`config.mk`:
```
export PLATFORM = asap7
export DESIGN_NAME = pipe_ctrl
export DESIGN_NICKNAME = d
export VERILOG_FILES = /design/src/rtl/pipe_ctrl_pkg.sv /design/src/rtl/pipe_mc_counter.sv /design/src/rtl/pipe_ctrl.sv
export SDC_FILE = /design/constraint.sdc
export NUM_CORES = 1
export LEC_CHECK = 0
export ABC_AREA = 1
export BUFFER_PORTS_ARGS = -buffer_cell BUFx2_ASAP7_75t_R
export CORE_MARGIN = 1.5
export CORE_UTILIZATION = 40
export CORNER = BC
export DETAILED_ROUTE_END_ITERATION = 10
export PLACE_DENSITY_LB_ADDON = 0.05
export SYNTH_ARGS = -nofsm -noshare
export SYNTH_HDL_FRONTEND = slang
export SYNTH_SLANG_ARGS = --single-unit
```
`constraint.sdc`:
```
# times in ps, capacitances in fF
create_clock -name clk -period 720 [get_ports clk]
set_input_delay 216 -clock clk [delete_from_list [all_inputs] [get_ports clk]]
set_output_delay 216 -clock clk [all_outputs]
set_load 1 [all_outputs]
```
`src/rtl/pipe_ctrl_pkg.sv`:
```
// Shared definitions for the pipeline hazard/exception controller:
// stall encodings, FSM state codes and default redirect constants.
package pipe_ctrl_pkg;

    localparam logic STOP       = 1'b1;
    localparam logic NO_STOP    = 1'b0;
    localparam logic RST_ENABLE = 1'b1;

    localparam logic [5:0] STALL_NONE = 6'b000000;
    localparam logic [5:0] STALL_ID   = 6'b000111;
    localparam logic [5:0] STALL_EX   = 6'b001111;
    localparam logic [5:0] STALL_MEM  = 6'b011111;

    localparam logic [31:0] DEF_EXC_VECTOR = 32'h0000_0020;
    localparam logic [31:0] DEF_ERET_CODE  = 32'h0000_000E;
    localparam int unsigned DEF_MC_LEN_W   = 6;

    typedef enum logic [1:0] {
        S_RUN   = 2'd0,
        S_MC    = 2'd1,
        S_FLUSH = 2'd2
    } state_e;

    // Highest-priority request wins; each level stops every earlier stage too.
    function automatic logic [5:0] stall_sel(input logic mem_req, input logic ex_req,
                                             input logic id_req);
        if (mem_req)     return STALL_MEM;
        else if (ex_req) return STALL_EX;
        else if (id_req) return STALL_ID;
        else             return STALL_NONE;
    endfunction

endpackage

```
`src/rtl/pipe_mc_counter.sv`:
```
// Multi-cycle EX occupancy counter: loads len-1 on start, counts down while MEM
// is not stalling, and drives the registered busy flag.
module pipe_mc_counter
    import pipe_ctrl_pkg::*;
#(
    parameter int unsigned MC_LEN_W = DEF_MC_LEN_W
) (
    input  logic                clk,
    input  logic                rst,
    input  logic                clear_i,
    input  logic                load_i,
    input  logic [MC_LEN_W-1:0] len_i,
    input  logic                hold_i,
    output logic [MC_LEN_W-1:0] cnt_o,
    output logic                busy_o
);

    logic [MC_LEN_W-1:0] cnt_q, cnt_d;
    logic                busy_q, busy_d;

    always_comb begin
        cnt_d  = cnt_q;
        busy_d = busy_q;
        if (clear_i) begin
            cnt_d  = '0;
            busy_d = 1'b0;
        end else if (load_i) begin
            cnt_d  = len_i - MC_LEN_W'(1);
            busy_d = 1'b1;
        end else if (busy_q && !hold_i && (cnt_q != '0)) begin
            cnt_d = cnt_q - MC_LEN_W'(1);
            if (cnt_q == MC_LEN_W'(1)) busy_d = 1'b0;
        end
    end

    always_ff @(posedge clk) begin
        if (rst == RST_ENABLE) begin
            cnt_q  <= '0;
            busy_q <= 1'b0;
        end else begin
            cnt_q  <= cnt_d;
            busy_q <= busy_d;
        end
    end

    assign cnt_o  = cnt_q;
    assign busy_o = busy_q;

endmodule

```
`src/rtl/pipe_ctrl.sv`:
```
// Pipeline stall/flush controller for the 5-stage core. Define
// PIPE_CTRL_PERF_CNT_EN to add saturating stall-cycle and flush counters.
module pipe_ctrl
    import pipe_ctrl_pkg::*;
#(
    parameter logic [31:0] EXC_VECTOR = DEF_EXC_VECTOR,
    parameter logic [31:0] ERET_CODE  = DEF_ERET_CODE,
    parameter int unsigned MC_LEN_W   = DEF_MC_LEN_W
) (
    input  logic                clk,
    input  logic                rst,
    input  logic                stallreq_id,
    input  logic                stallreq_ex,
    input  logic                stallreq_mem,
    input  logic                ex_mc_start,
    input  logic [MC_LEN_W-1:0] ex_mc_len,
    input  logic [31:0]         excptype_i,
    input  logic [31:0]         epc_i,
    output logic [5:0]          stall,
    output logic                flush,
    output logic [31:0]         new_pc,
    output logic                mc_busy
`ifdef PIPE_CTRL_PERF_CNT_EN
    ,
    output logic [31:0]         perf_stall_cyc,
    output logic [15:0]         perf_flush_cnt
`endif
);

    state_e              state_q, state_d;
    logic                exc, mc_go, mc_load, mc_clear;
    logic [MC_LEN_W-1:0] mc_cnt;
    logic [31:0]         redirect_pc;

    assign exc         = (excptype_i != 32'h0);
    assign redirect_pc = (excptype_i == ERET_CODE) ? epc_i : EXC_VECTOR;
    assign mc_go       = ex_mc_start && (ex_mc_len >= MC_LEN_W'(2));

    always_comb begin
        stall    = STALL_NONE;
        flush    = 1'b0;
        new_pc   = 32'h0;
        state_d  = state_q;
        mc_load  = 1'b0;
        mc_clear = 1'b0;
        if (rst != RST_ENABLE) begin
            unique case (state_q)
                S_RUN: begin
                    if (exc) begin
                        flush    = 1'b1;
                        new_pc   = redirect_pc;
                        mc_clear = 1'b1;
                        state_d  = S_FLUSH;
                    end else begin
                        stall = stall_sel(stallreq_mem, stallreq_ex || mc_go, stallreq_id);
                        if (mc_go) begin
                            mc_load = 1'b1;
                            state_d = S_MC;
                        end
                    end
                end
                S_MC: begin
                    if (exc) begin
                        flush    = 1'b1;
                        new_pc   = redirect_pc;
                        mc_clear = 1'b1;
                        state_d  = S_FLUSH;
                    end else begin
                        stall = stall_sel(stallreq_mem, 1'b1, stallreq_id);
                        if (!stallreq_mem && (mc_cnt == MC_LEN_W'(1))) state_d = S_RUN;
                    end
                end
                S_FLUSH: state_d = S_RUN;
                default: state_d = S_RUN;
            endcase
        end
    end

    always_ff @(posedge clk) begin
        if (rst == RST_ENABLE) state_q <= S_RUN;
        else                   state_q <= state_d;
    end

    pipe_mc_counter #(
        .MC_LEN_W (MC_LEN_W)
    ) u_mc_counter (
        .clk     (clk),
        .rst     (rst),
        .clear_i (mc_clear),
        .load_i  (mc_load),
        .len_i   (ex_mc_len),
        .hold_i  (stallreq_mem),
        .cnt_o   (mc_cnt),
        .busy_o  (mc_busy)
    );

`ifdef PIPE_CTRL_PERF_CNT_EN
    logic [31:0] perf_stall_q;
    logic [15:0] perf_flush_q;

    always_ff @(posedge clk) begin
        if (rst == RST_ENABLE) begin
            perf_stall_q <= '0;
            perf_flush_q <= '0;
        end else begin
            if (stall[0] == STOP && perf_stall_q != '1) perf_stall_q <= perf_stall_q + 32'd1;
            if (flush && perf_flush_q != '1)            perf_flush_q <= perf_flush_q + 16'd1;
        end
    end

    assign perf_stall_cyc = perf_stall_q;
    assign perf_flush_cnt = perf_flush_q;
`else
    // Performance counters are not built in this configuration.
`endif

endmodule

```
## Yosys cells after proc, flatten, opt, wreduce, memory -nomap -nowiden

Cells that the tools add are included.

| storage, ports and cells | value |
|---|---|
| logic and storage cells | 55 |
| bits in registers | 9 |
| bits of input ports | 76 |

| cells by class | value |
|---|---|
| order comparisons | 1 |
| muxes and demuxes | 29 |
| equal/unequal tests | 5 |
| add/sub/neg operators | 2 |
| reductions and logical operators | 15 |

Operators with widths:

| kind | count |
|---|---|
| 32-bit two-way mux | 4 |
| 32-bit by 4-bit == test with 1-bit output (second input constant) | 1 |
| 32-bit nonzero test | 1 |
| 5-bit two-way mux | 4 |
| 6-bit two-way mux | 3 |
| 6-bit by 1-bit subtractor with 6-bit output (second input constant) | 2 |
| 1-bit two-way mux | 10 |
| 5-bit case mux with 2 select lines | 1 |
| 2-bit two-way mux | 4 |
| 6-bit by 1-bit == test with 1-bit output (second input constant) | 1 |
| 6-bit by 2-bit greater-or-equal comparator with 1-bit output (second input constant) | 1 |
| 3-bit != test (second input constant) | 2 |
| 6-bit nonzero test | 1 |
| 1-bit logical AND | 4 |
| 4-bit two-way mux | 1 |
| 2-bit case mux with 2 select lines | 1 |
| 2-bit AND reduction | 2 |
| 2-bit nonzero test | 2 |
| 2-bit OR reduction | 2 |
| 3-bit two-way mux | 1 |
| 2-bit by 1-bit == test with 1-bit output (second input constant) | 1 |
| 2-bit zero test | 1 |
| 1-bit zero test | 1 |
| 1-bit logical OR | 1 |

## Logic depth before layout (Yosys ltp)

Gate-level depths: netlist of run 1.

| depth | value |
|---|---|
| word-level depth | 8 |
| mapped depth | 9 |
| depth with buffers taken out | 9 |

## By module

Synthesis of run 1 repeated with hierarchy kept, for this count alone.

| second synthesis, totals | value |
|---|---|
| cells, all modules | 228 |
| area, all modules | 23.882 um^2 |

Modules (own cells, without submodules):

| module | cells each | area an instance (um^2) | instances | seq. area each (um^2) |
|---|---|---|---|---|
| pipe_ctrl | 144 | 14.201 | 1 | 0.583 |
| pipe_mc_counter | 84 | 9.681 | 1 | 2.041 |

## Least setup slack after synthesis of run 1

No wires, ideal clock.

| path | value |
|---|---|
| kind | input -> output |
| start point | input port excptype_i[18] |
| end point | output port new_pc[10] |
| buffers on the path | 1 |
| arrival | 337.4 ps |
| required time | 504.0 ps |
| stages | 8 |
| setup slack | 166.6 ps |
| cells stage by stage | NOR2x1 > NAND2x2 > NOR2x2 > NAND2x2 > OA21x2 > AND2x4 > BUFx3 > AND3x1 |

| between the ends | value |
|---|---|
| longest elaborated chain between the ends | 5 |
| elaborated cells on any way between the ends | 6 |

Ends and longest elaborated chain:

| element | line | RTL |
|---|---|---|
| start, declared | pipe_ctrl.sv:17 | `input logic [31:0] excptype_i,` |
| 32-bit by 4-bit == test with 1-bit output | pipe_ctrl.sv:36 | `assign redirect_pc = (excptype_i == ERET_CODE) ? epc_i : EXC_VECTOR;` |
| 32-bit two-way mux | pipe_ctrl.sv:36 |  |
| 32-bit two-way mux (*) | pipe_ctrl.sv:49, pipe_ctrl.sv:63 |  |
| 32-bit two-way mux (*) | n/a |  |
| 32-bit two-way mux (*) | pipe_ctrl.sv:46 | `if (rst != RST_ENABLE) begin` |
| end, declared | pipe_ctrl.sv:21 | `output logic [31:0] new_pc,` |

Mark *: on every way between the ends. The rest lies on a longest branch, timed or not.

## Final worst setup path of run 1

| path | value |
|---|---|
| start point | input port excptype_i[26] |
| end point | output port new_pc[13] |

The elaborated chain is that of the path after synthesis.

==> results.md, run 1 <==
- Number of global-route vias before repair: 1730
- Mean number of vias per cell: 5.41
- CP max-delay cell: AND5x1
- Root buffer cell: BUFx2
- Final number of setup-violating endpoints: 0
- Worst-path cell chain: BUFx2 -> NOR2x1 -> NAND2x2 -> NOR2x2 -> AND5x1 -> BUFx3 -> AND3x1 -> BUFx2
- Iter 0 DRT Violations: 27
- Initial core utilization: 41.8%
- Post-synthesis register bit count: 9
- Power density cells: 1900 nW/um^2
- Top cell by count, worst path: BUFx2
- Post-CTS Hold Fix Bufs: 0
- Iteration count of the initial detailed-routing pass: 2
- RSZ-0062 raised after global routing: false
- Crit end category: primary output
- Fill cells: 316
- Worst-Skew Late Latency: 29 ps
- Sequential-to-total area share from yosys stat: 13.2%
- # Post-CTS Setup Buffers: 0
- WP data arrival: about 390 ps
- CTS tree: done
- Quantity of gates resized following cts: 0
- # IOs: roughly 120
- Core area: around 47 sq um
- Total number of vias: between 1500 and 2000
- Worst min path class: register to register
- Final Skew: 1.45 ps
- Synth Warn #: 1
- DIE HEIGHT: 10.0 um
- Max Fclk: 1650 MHz
- # DRC: 0
- Die area: 101 sq um
- Final Max Slew Viols: 0
- CTS Buffer Depth: 2
- Die width: 10.0 um
- Final #Nets: 365
- Crit Path Class: primary input to primary output
- Final min period: 608 ps
- Global-route usage over all layers: about 6.7%
- Synth Instances: 178
- P&R area growth vs syn: 47.5%
- Yosys cell types: 31
- Final critical-path setup slack: 112 ps
- CTS sink count: 9
- Post-route ant nets: 0
- Final Util: 61.7%
- Worst setup SP type: primary input
- Setup TNS: 0 ps
- Max-Cap Viols: 0
- Maximum VDD drop: 0.490 mV
- Antenna Cells: 0
- CP required: 504 ps
- Leakage power: 18.7 nW
- Worst slew pin tran: 83.6 ps
- Final Hold Vio Count: 0
- Fin crit share: between 80% and 90%
- Post-Place Setup Slack: 113 ps
- Count of input and output buffers: 114
- Site Rows: 25
- Overall power: 0.0555 mW
- Mapped Area: about 20 sq um
- Clock slew at reported path FFs: 14 ps
- Largest net degree at the start of global routing: 34
- DP Wirelength: 519 um
- CP max stage delay: roughly 60 ps
- Slew headroom: 73.9%
- CTS H-tree lvls: 1
- Grt ovf: 0
- Drt total wl: approximately 560 um
- Share of cells above drive strength 1: between 50% and 60%
- CTS buffer count: 3
- Avg Cell Area, Syn: around 0.11 sq um
- First-pass GRT wire length: 858 um
- Post-Syn Nets: between 200 and 300
- Avg WL per Cell: 1.66 um
- Outcome: finished clean
- Gp weighted congestion: ~0.53
- Critical path fanouts, max: 17
## sequential cells by signal, indices dropped and copies added, names as in the netlist
name                 cells
state_q                  2
u_mc_counter.busy_o      1
u_mc_counter.cnt_o       6
## cell usage after synthesis (all sizes together)
master / number / area share [%]
AND3: 35 / 16
NOR2: 34 / 19
INV: 22 / 5.0
NAND2: 20 / 11
AOI21: 10 / 5.9
BUF: 9 / 3.7
DFFHQN: 9 / 13
AND2: 7 / 3.4
OAI21: 7 / 4.1
XOR2: 7 / 5.7
OA21: 4 / 2.1
NAND3: 3 / 3.1
NOR3: 2 / 2.3
AND4: 1 / 0.52
AND5: 1 / 0.59
AO21: 1 / 0.44
AOI211: 1 / 0.88
OR2: 1 / 0.44
OR3: 1 / 0.44
OR5: 1 / 0.59
TIELO: 1 / 0.22
XNOR2: 1 / 0.81
## report_power, final
| part | switching [mW] | internal, mW | total [mW] |
|---|---|---|---|
| logic | 0.0108 | 0.0112 | 0.0220 |
| clock network | 0.00706 | 0.00735 | 0.0144 |
| registers | 0.000119 | 0.0190 | 0.0191 |
## cell usage in the layout (no fill, tap or decap), types with 2 or more instances in the layout
master | Yosys | layout
AND2x2 | 6 | 6
AND3x1 | 34 | 34
AOI21x1 | 10 | 10
BUFx2 | 6 | 118
DFFHQNx1 | 9 | 9
INVx1 | 20 | 20
INVx2 | 2 | 2
NAND2x1 | 11 | 11
NAND2x2 | 9 | 9
NAND3x1 | 2 | 2
NOR2x1 | 20 | 20
NOR2x2 | 14 | 14
OA21x2 | 4 | 4
OAI21x1 | 7 | 7
XOR2x2 | 7 | 7
## per-stage QoR
step	hold WS (ps)	area, sq um	instances
final	45.6	29.2	338
after global routing	49.7	29.2	338
after CTS	45.9	29.2	338
after global placement	45.0	28.9	334
after detailed placement	45.7	28.9	334
after floorplan	43.9	19.8	178
## final cells by class
cell class	count	area, sq um	share of cell area, %
Inverter	22	0.991	3.39
Multi-Input combinational cell	137	15.4	52.8
Sequential cell	9	2.62	8.98
Timing Repair Buffer	115	8.40	28.7
Tap cell	50	1.46	4.99
Tie cell	1	0.0437	0.150
Clock buffer	4	0.292	0.998
## per-layer routing
layer	GRT usage (%)	up-vias	wire length, um
M2	14.7	838	222
M7	0	-	0
M4	4.50	62	84
M1	-	791	-
M5	3.99	0	72
M3	10.1	139	183
M6	0	0	0
## cells by family after synthesis
group,count (synthesis),share of synthesized area [%]
AOI/OAI and AO/OA,23,13.4
buffers and inverters,31,8.68
and+or+nand+nor,106,58.0
DFF,9,13.2
other,1,0.221
xor gates and xnor gates,8,6.48
## critical path: cells and delay by family
family                 cells  cell delay (ps)
AND/OR/NAND/NOR            5              112
buffers and inverters      3               60
## final timing paths
path	start	endpoint	slack, ps	depth (start not counted)
hold reg to reg	u_mc_counter.cnt_o[5]	u_mc_counter.cnt_o[5]	46	3
setup / recovery	excptype_i[26]	new_pc[13]	112	8
setup reg to reg	u_mc_counter.cnt_o[0]	u_mc_counter.cnt_o[1]	531	7
hold / removal	u_mc_counter.cnt_o[5]	u_mc_counter.cnt_o[5]	46	3
No activity file was read; power rests on OpenSTA's default activity.
==> inputs of run 2 (changes only) <==
--- a/config.mk
+++ b/config.mk
@@ -5,10 +5,10 @@
 export SDC_FILE = /design/constraint.sdc
 export NUM_CORES = 1
 export LEC_CHECK = 0
-export ABC_AREA = 1
+export ABC_AREA = 0
 export BUFFER_PORTS_ARGS = -buffer_cell BUFx2_ASAP7_75t_R
 export CORE_MARGIN = 1.5
-export CORE_UTILIZATION = 40
+export CORE_UTILIZATION = 38
 export CORNER = BC
 export DETAILED_ROUTE_END_ITERATION = 10
 export PLACE_DENSITY_LB_ADDON = 0.05
==> constraint.sdc (replaced) <==
# times in ps, capacitances in fF
create_clock -name clk -period 620 [get_ports clk]
set_input_delay 186 -clock clk [delete_from_list [all_inputs] [get_ports clk]]
set_output_delay 186 -clock clk [all_outputs]
set_load 1 [all_outputs]
==> run 2 against run 1 <==
  * Die area shrank 17%
  * Global-route usage grew 0.40 points
  * Sequential cell count is the same
  * Final area shrank 19%
  * Via count shrank 9.7%
  * Final cell count shrank 17%
  * Clock power grew 10%
  * Routed wire length shrank 11%
  * Critical path depth is the same
  * Largest power group is now registers
  * Synthesized cell count shrank 28%
==> results.md, run 2 <==
- Final Hold Vio Count: 0 (unchanged)
- Top-count cell post-synth: AND3x1
- Final Max Slew Viols: 0 (unchanged)
- Avg WL per Cell: 1.78 um (+7.0%)
- CTS sink count: 9 (unchanged)
- Synth top area share: 21.3% (+6.3 points)
- DP Wirelength: 459 um (-12%)
- Root buffer cell: BUFx2
- Die width: 9.15 um (-8.8%)
- Commonest non-fill, non-tap cell in the layout: BUFx2
- Core area: 36.2 sq um (-24%)
- CTS Buffer Depth: 2 (unchanged)
- # IOs: 116 (unchanged)
- Critical path fanouts, max: 15 (-2)
- CTS tree: done
- CP max-delay cell: NOR3x1
- Mean number of vias per cell: 5.88 (+8.7%)
- Synth area leader: AND3x1
- Crit Path Class: primary input to primary output
- Worst-Skew Late Latency: 28 ps (about the same)
- Mapped Area: 14.4 sq um (-27%)
- Synth Warn #: 1 (unchanged)
- Setup TNS: 0 ps (unchanged)
- Iter 0 DRT Violations: 26 (-3.7%)
- Post-CTS Hold Fix Bufs: 0 (unchanged)
- Grt ovf: 0 (unchanged)
- Maximum VDD drop: 0.700 mV (+43%)
- Synth top area cells: AND3x1 21%, DFFHQNx1 18%, OA21x2 5.7%
- Share of cells above drive strength 1: 62.4% (+4.5 points)
- Post-synth ARST share: 0% (unchanged)
- Max Fclk: between 1500 and 2000 MHz
- Post-Syn Nets: 204 (-20%)
- Final number of setup-violating endpoints: 0 (unchanged)
- Fill cells: 203 (-36%)
- Synth Instances: 128 (-28%)
- Worst-path cell chain: BUFx2 -> OR4x1 -> OR5x1 -> NOR3x1 -> NAND2x1 -> AND2x2 -> OA21x2 -> BUFx2
- Worst min path class: register to register
- Initial core utilization: 39.7% (-2.1 points)
- Depth of the worst register-to-register path: 6 (-1)
- Site Rows: 22 (-12%)
- Overall power: 0.0559 mW (+0.71%)
- P&R area growth vs syn: 64.1%
- Gp weighted congestion: 0.547 (+3.8%)
- Yosys cell types: 26 (-16%)
- Top delay family on crit path: simple AND/OR/NAND/NOR gates
- CTS buffer count: 3 (unchanged)
- Slew headroom: 54.7% (-19 points)
- CP Depth: 8 (unchanged)
- Final Skew: 1.61 ps (+0.155 ps)
- CP max stage delay: 40 ps (-20 ps)
- Drt total wl: 500 um (-11%)
- Iteration count of the initial detailed-routing pass: 4 (+2)
- Sequential cell area: 2.62 sq um (unchanged)
- CP required: 434 ps (-70 ps)
- Max-Cap Viols: 0 (unchanged)
- WP data arrival: 369 ps (-23 ps)
- Number of flip-flops in the largest register: 6 (unchanged)
- Synth Flop Type: DFFHQNx1
- Final #Nets: 314 (-14%)
- Crit end category: primary output
- Clock slew at reported path FFs: 13 ps (about the same)
- Commonest cells after routing, fill and taps aside: 118 x BUFx2, 35 x AND3x1, 9 x DFFHQNx1, 8 x OA21x2
- Commonest cells post-synth: 35 x AND3x1, 9 x BUFx2, 9 x DFFHQNx1
- Sequential-to-total area share from yosys stat: 18.2% (+5.0 points)
- Post-synthesis register bit count: 9 (unchanged)
- Final min period: 555 ps
- Largest net degree at the start of global routing: 32 (-5.9%)
- Avg Cell Area, Syn: 0.112 sq um (+0.99%)
- First-pass GRT wire length: 783 um (-8.7%)
- Min-Delay Path Depth: 2 (-1)
- Outcome: finished clean
- Count of input and output buffers: 114 (unchanged)
- Quantity of gates resized following cts: 0 (unchanged)
- Fin crit share: slightly below 90%
- CP bufs+invs: 2 (-1)
- Worst slew pin tran: 145 ps (+61.5 ps)
- Worst setup SP type: primary input
- CTS H-tree lvls: 1 (unchanged)
- Antenna Cells: 0 (unchanged)
- Leakage power: 15.3 nW (-18%)
- # DRC: 0 (unchanged)
- Post-route ant nets: 0 (unchanged)
- Total number of vias: 1653 (-9.7%)
- Top cell by count, worst path: BUFx2
- Die area: 83.8 sq um (-17%)
- Number of global-route vias before repair: 1695 (-2.0%)
- Global-route usage over all layers: 7.07% (+0.40 points)
- DIE HEIGHT: 9.15 um (-8.8%)
- RSZ-0062 raised after global routing: false
- # Post-CTS Setup Buffers: 0 (unchanged)
- Power density cells: 2370 nW/um^2 (+25%)
- Multi-input combinational cell area: 10.7 sq um (-31%)
## run 2: final timing paths
check / slack (ps) / end / startpoint
setup / recovery: 65 / new_pc[5] / excptype_i[17]
setup reg to reg: 429 / u_mc_counter.cnt_o[4] / u_mc_counter.cnt_o[2]
hold / removal: 57 / u_mc_counter.cnt_o[5] / u_mc_counter.cnt_o[5]
hold reg to reg: 57 / u_mc_counter.cnt_o[5] / u_mc_counter.cnt_o[5]
## run 2: cell families (layout without fill, tap and decap cells)
logic type	count (synthesis)	in the layout	share of synthesized area, %
buffers and inverters	15	124	7.09
AND/OR/NAND/NOR	78	78	52.0
AO/OA/AOI/OAI	18	18	14.6
XOR/XNOR	7	7	7.80
other	1	1	0.304
flip-flops	9	9	18.2
## run 2: metal layers
layer,GRT usage [%],vias to the layer above,wire (um)
M6,0,0,0
M1,-,684,-
M2,11.0,759,145
M7,0,-,0
M3,12.2,143,201
M5,6.56,0,66
M4,5.76,67,87
## run 2: tightest hold or removal path: stages, from the launching register on
cell and delay [ps]:
DFFHQNx1 42, AOI211x1 10, OA21x2 16
## run 2: power by group
part | switching, mW | internal [mW]
clock | 0.00741 | 0.00852
sequential | 0.000230 | 0.0220
combinational | 0.00643 | 0.0112
## run 2: through the flow
step                instance area (sq um)  cells  setup WS (ps)  util (%)  hold WS, ps
detailed placement                   23.3    277           65.4      64.4         56.9
finish                               23.6    281           65.3      65.2         57.0
global placement                     23.3    277           67.9      64.4         56.5
CTS                                  23.6    281           64.4      65.2         57.5
floorplan                            14.4    128            101         -         54.4
global route                         23.6    281           58.4      65.2         59.5
## run 2: layout make-up
cell class / instances / share of cell area [%]
clock buffers: 4 / 1.23
inverters: 5 / 0.926
multi-input cells: 103 / 45.3
flip-flops and latches: 9 / 11.1
well taps: 44 / 5.43
tie cells: 1 / 0.185
repair buffers: 115 / 35.8
==> inputs of run 3 (changes only) <==
==> constraint.sdc (replaced) <==
# times in ps, capacitances in fF
create_clock -name clk -period 620 [get_ports clk]
set_input_delay 186 -clock clk [delete_from_list [all_inputs] [get_ports clk]]
set_output_delay 186 -clock clk [all_outputs]
set_load 5 [all_outputs]
==> run 3 against run 2 <==
  * Sequential cell count unchanged
  * Critical path type unchanged
  * Critical endpoint unchanged
  * Highest routed layer unchanged
  * Sequential power about the same
  * Largest cell class unchanged
  * Total power up 1.3%
  * Worst hold slack worse by 0.13 ps
  * Utilization unchanged
  * First-iteration DRC count down 46%
  * Routed wire length down 1.0%
==> results.md, run 3 (synthesized netlist as in run 2, its figures left out) <==
- Slew headroom: 54.3% (-0.42 points)
- P&R area growth vs syn: 64.1% (unchanged)
- Gp weighted congestion: 0.546 (-0.22%)
- # Post-CTS Setup Buffers: 0 (unchanged)
- Max Fclk: 1780 MHz (-1.2%)
- Initial core utilization: 39.7% (unchanged)
- Count of input and output buffers: 114 (unchanged)
- Worst slew pin tran: 146 ps (+1.36 ps)
- Largest net degree at the start of global routing: 32 (unchanged)
- Mean number of vias per cell: 5.78 (-1.7%)
- Share of cells above drive strength 1: 62.4% (unchanged)
- Die width: 9.15 um (unchanged)
- Crit Path Class: primary input to primary output
- Core area: 36.2 sq um (unchanged)
- Outcome: finished clean
- Maximum VDD drop: 0.682 mV (-2.6%)
- DR WL M3: 204 um (+1.5%)
- Fill cells: 210 (+3.4%)
- Final #Nets: 314 (unchanged)
- # DRC: 0 (unchanged)
- Post-CTS Hold Fix Bufs: 0 (unchanged)
- Root buffer cell: BUFx2
- Site Rows: 22 (unchanged)
- Commonest cells after routing, fill and taps aside: 118 x BUFx2, 35 x AND3x1, 9 x DFFHQNx1, 8 x OA21x2
- Quantity of gates resized following cts: 0 (unchanged)
- RSZ-0062 raised after global routing: false
- Global-route usage over all layers: 7.05% (-0.027 points)
- First-pass GRT wire length: 775 um (-1.0%)
- Avg WL per Cell: 1.76 um (-1.0%)
- Crit end category: primary output
- WP data arrival: 375 ps (+6 ps)
- Final min period: 561 ps (+6.51 ps)
- Leakage power: 15.3 nW (unchanged)
- Antenna Cells: 0 (unchanged)
- CTS tree: done
- Grt ovf: 0 (unchanged)
- DP Wirelength: 454 um (-1.1%)
- CTS buffer count: 3 (unchanged)
- Final Skew: 1.42 ps (-0.187 ps)
- Commonest non-fill, non-tap cell in the layout: BUFx2
- Post-Place Setup Slack: 58.5 ps (-6.85 ps)
- Iter 0 DRT Violations: 14 (-46%)
- Critical path fanouts, max: 15 (unchanged)
- Total number of vias: 1625 (-1.7%)
- Final number of setup-violating endpoints: 0 (unchanged)
- Post-route ant nets: 0 (unchanged)
- Worst-Skew Late Latency: 28 ps (about the same)
- DIE HEIGHT: 9.15 um (unchanged)
- Final Util: 65.2% (unchanged)
- Setup TNS: 0 ps (unchanged)
- Number of flip-flops in the largest register: 6 (unchanged)
- CTS Buffer Depth: 2 (unchanged)
- Drt total wl: 495 um (-1.0%)
- Worst reg-to-reg setup slack: 428 ps (about the same)
- Max-Cap Viols: 0 (unchanged)
- Worst min path class: register to register
- Worst setup SP type: primary input
- Power density cells: 2400 nW/um^2 (+1.3%)
- Final critical-path setup slack: 58.7 ps (-6.51 ps)
- CTS sink count: 9 (unchanged)
- Clock slew at reported path FFs: 13 ps (about the same)
- Number of global-route vias before repair: 1671 (-1.4%)
- Iteration count of the initial detailed-routing pass: 4 (unchanged)
- Die area: 83.8 sq um (unchanged)
- M2 Wirelength: 146 um (+0.69%)
- # IOs: 116 (unchanged)
- Fin crit share: 90.5% (+1.0 points)
- CP required: 434 ps (about the same)
- CTS H-tree lvls: 1 (unchanged)
- M4 WL: 83 um (-4.6%)
- Final Hold Vio Count: 0 (unchanged)
- Final Max Slew Viols: 0 (unchanged)
==> run 3: layout make-up <==
class                           count  area, sq um  area share (%)
Tap cell                           44         1.28            5.43
Inverter                            5        0.219           0.926
Tie cell                            1       0.0437           0.185
Multi-Input combinational cell    103         10.7            45.3
Sequential cell                     9         2.62            11.1
Timing Repair Buffer              115         8.46            35.8
Clock buffer                        4        0.292            1.23
==> run 3: where the power goes <==
| group | internal (mW) | switching [mW] |
|---|---|---|
| Clock | 0.00852 | 0.00749 |
| Combinational | 0.0112 | 0.00709 |
| Sequential | 0.0220 | 0.000238 |
| Total | 0.0418 | 0.0148 |
==> run 3: critical path: stages <==
cell and delay, ps:
BUFx2 11, OR4x1 25, OR5x1 38, NOR3x1 41
NAND2x1 20, AND2x2 21, OA21x2 12, BUFx2 19
==> run 3: through the flow <==
step / hold WS (ps) / power (mW) / instance area (sq um) / cells
detailed placement: 56.6 / 0.0413 / 23.3 / 277
floorplan: 54.4 / 0.0291 / 14.4 / 128
global placement: 56.5 / 0.0410 / 23.3 / 277
global route: 60.2 / 0.0585 / 23.6 / 281
finish: 56.9 / 0.0566 / 23.6 / 281
CTS: 57.1 / 0.0567 / 23.6 / 281
==> run 3: worst paths after layout <==
check                        start                    end  cells after the start
max                 excptype_i[17]              new_pc[5]                      8
min          u_mc_counter.cnt_o[5]  u_mc_counter.cnt_o[5]                      2
max reg2reg  u_mc_counter.cnt_o[0]  u_mc_counter.cnt_o[4]                      6
min reg2reg  u_mc_counter.cnt_o[5]  u_mc_counter.cnt_o[5]                      2
==> run 3: per-layer routing <==
layer	track usage [%]	part of all wire, %	vias up
M7	0	0	-
M4	5.80	17	71
M6	0	0	0
M2	10.7	29	729
M1	-	-	684
M3	12.6	41	141
M5	6.11	12	0
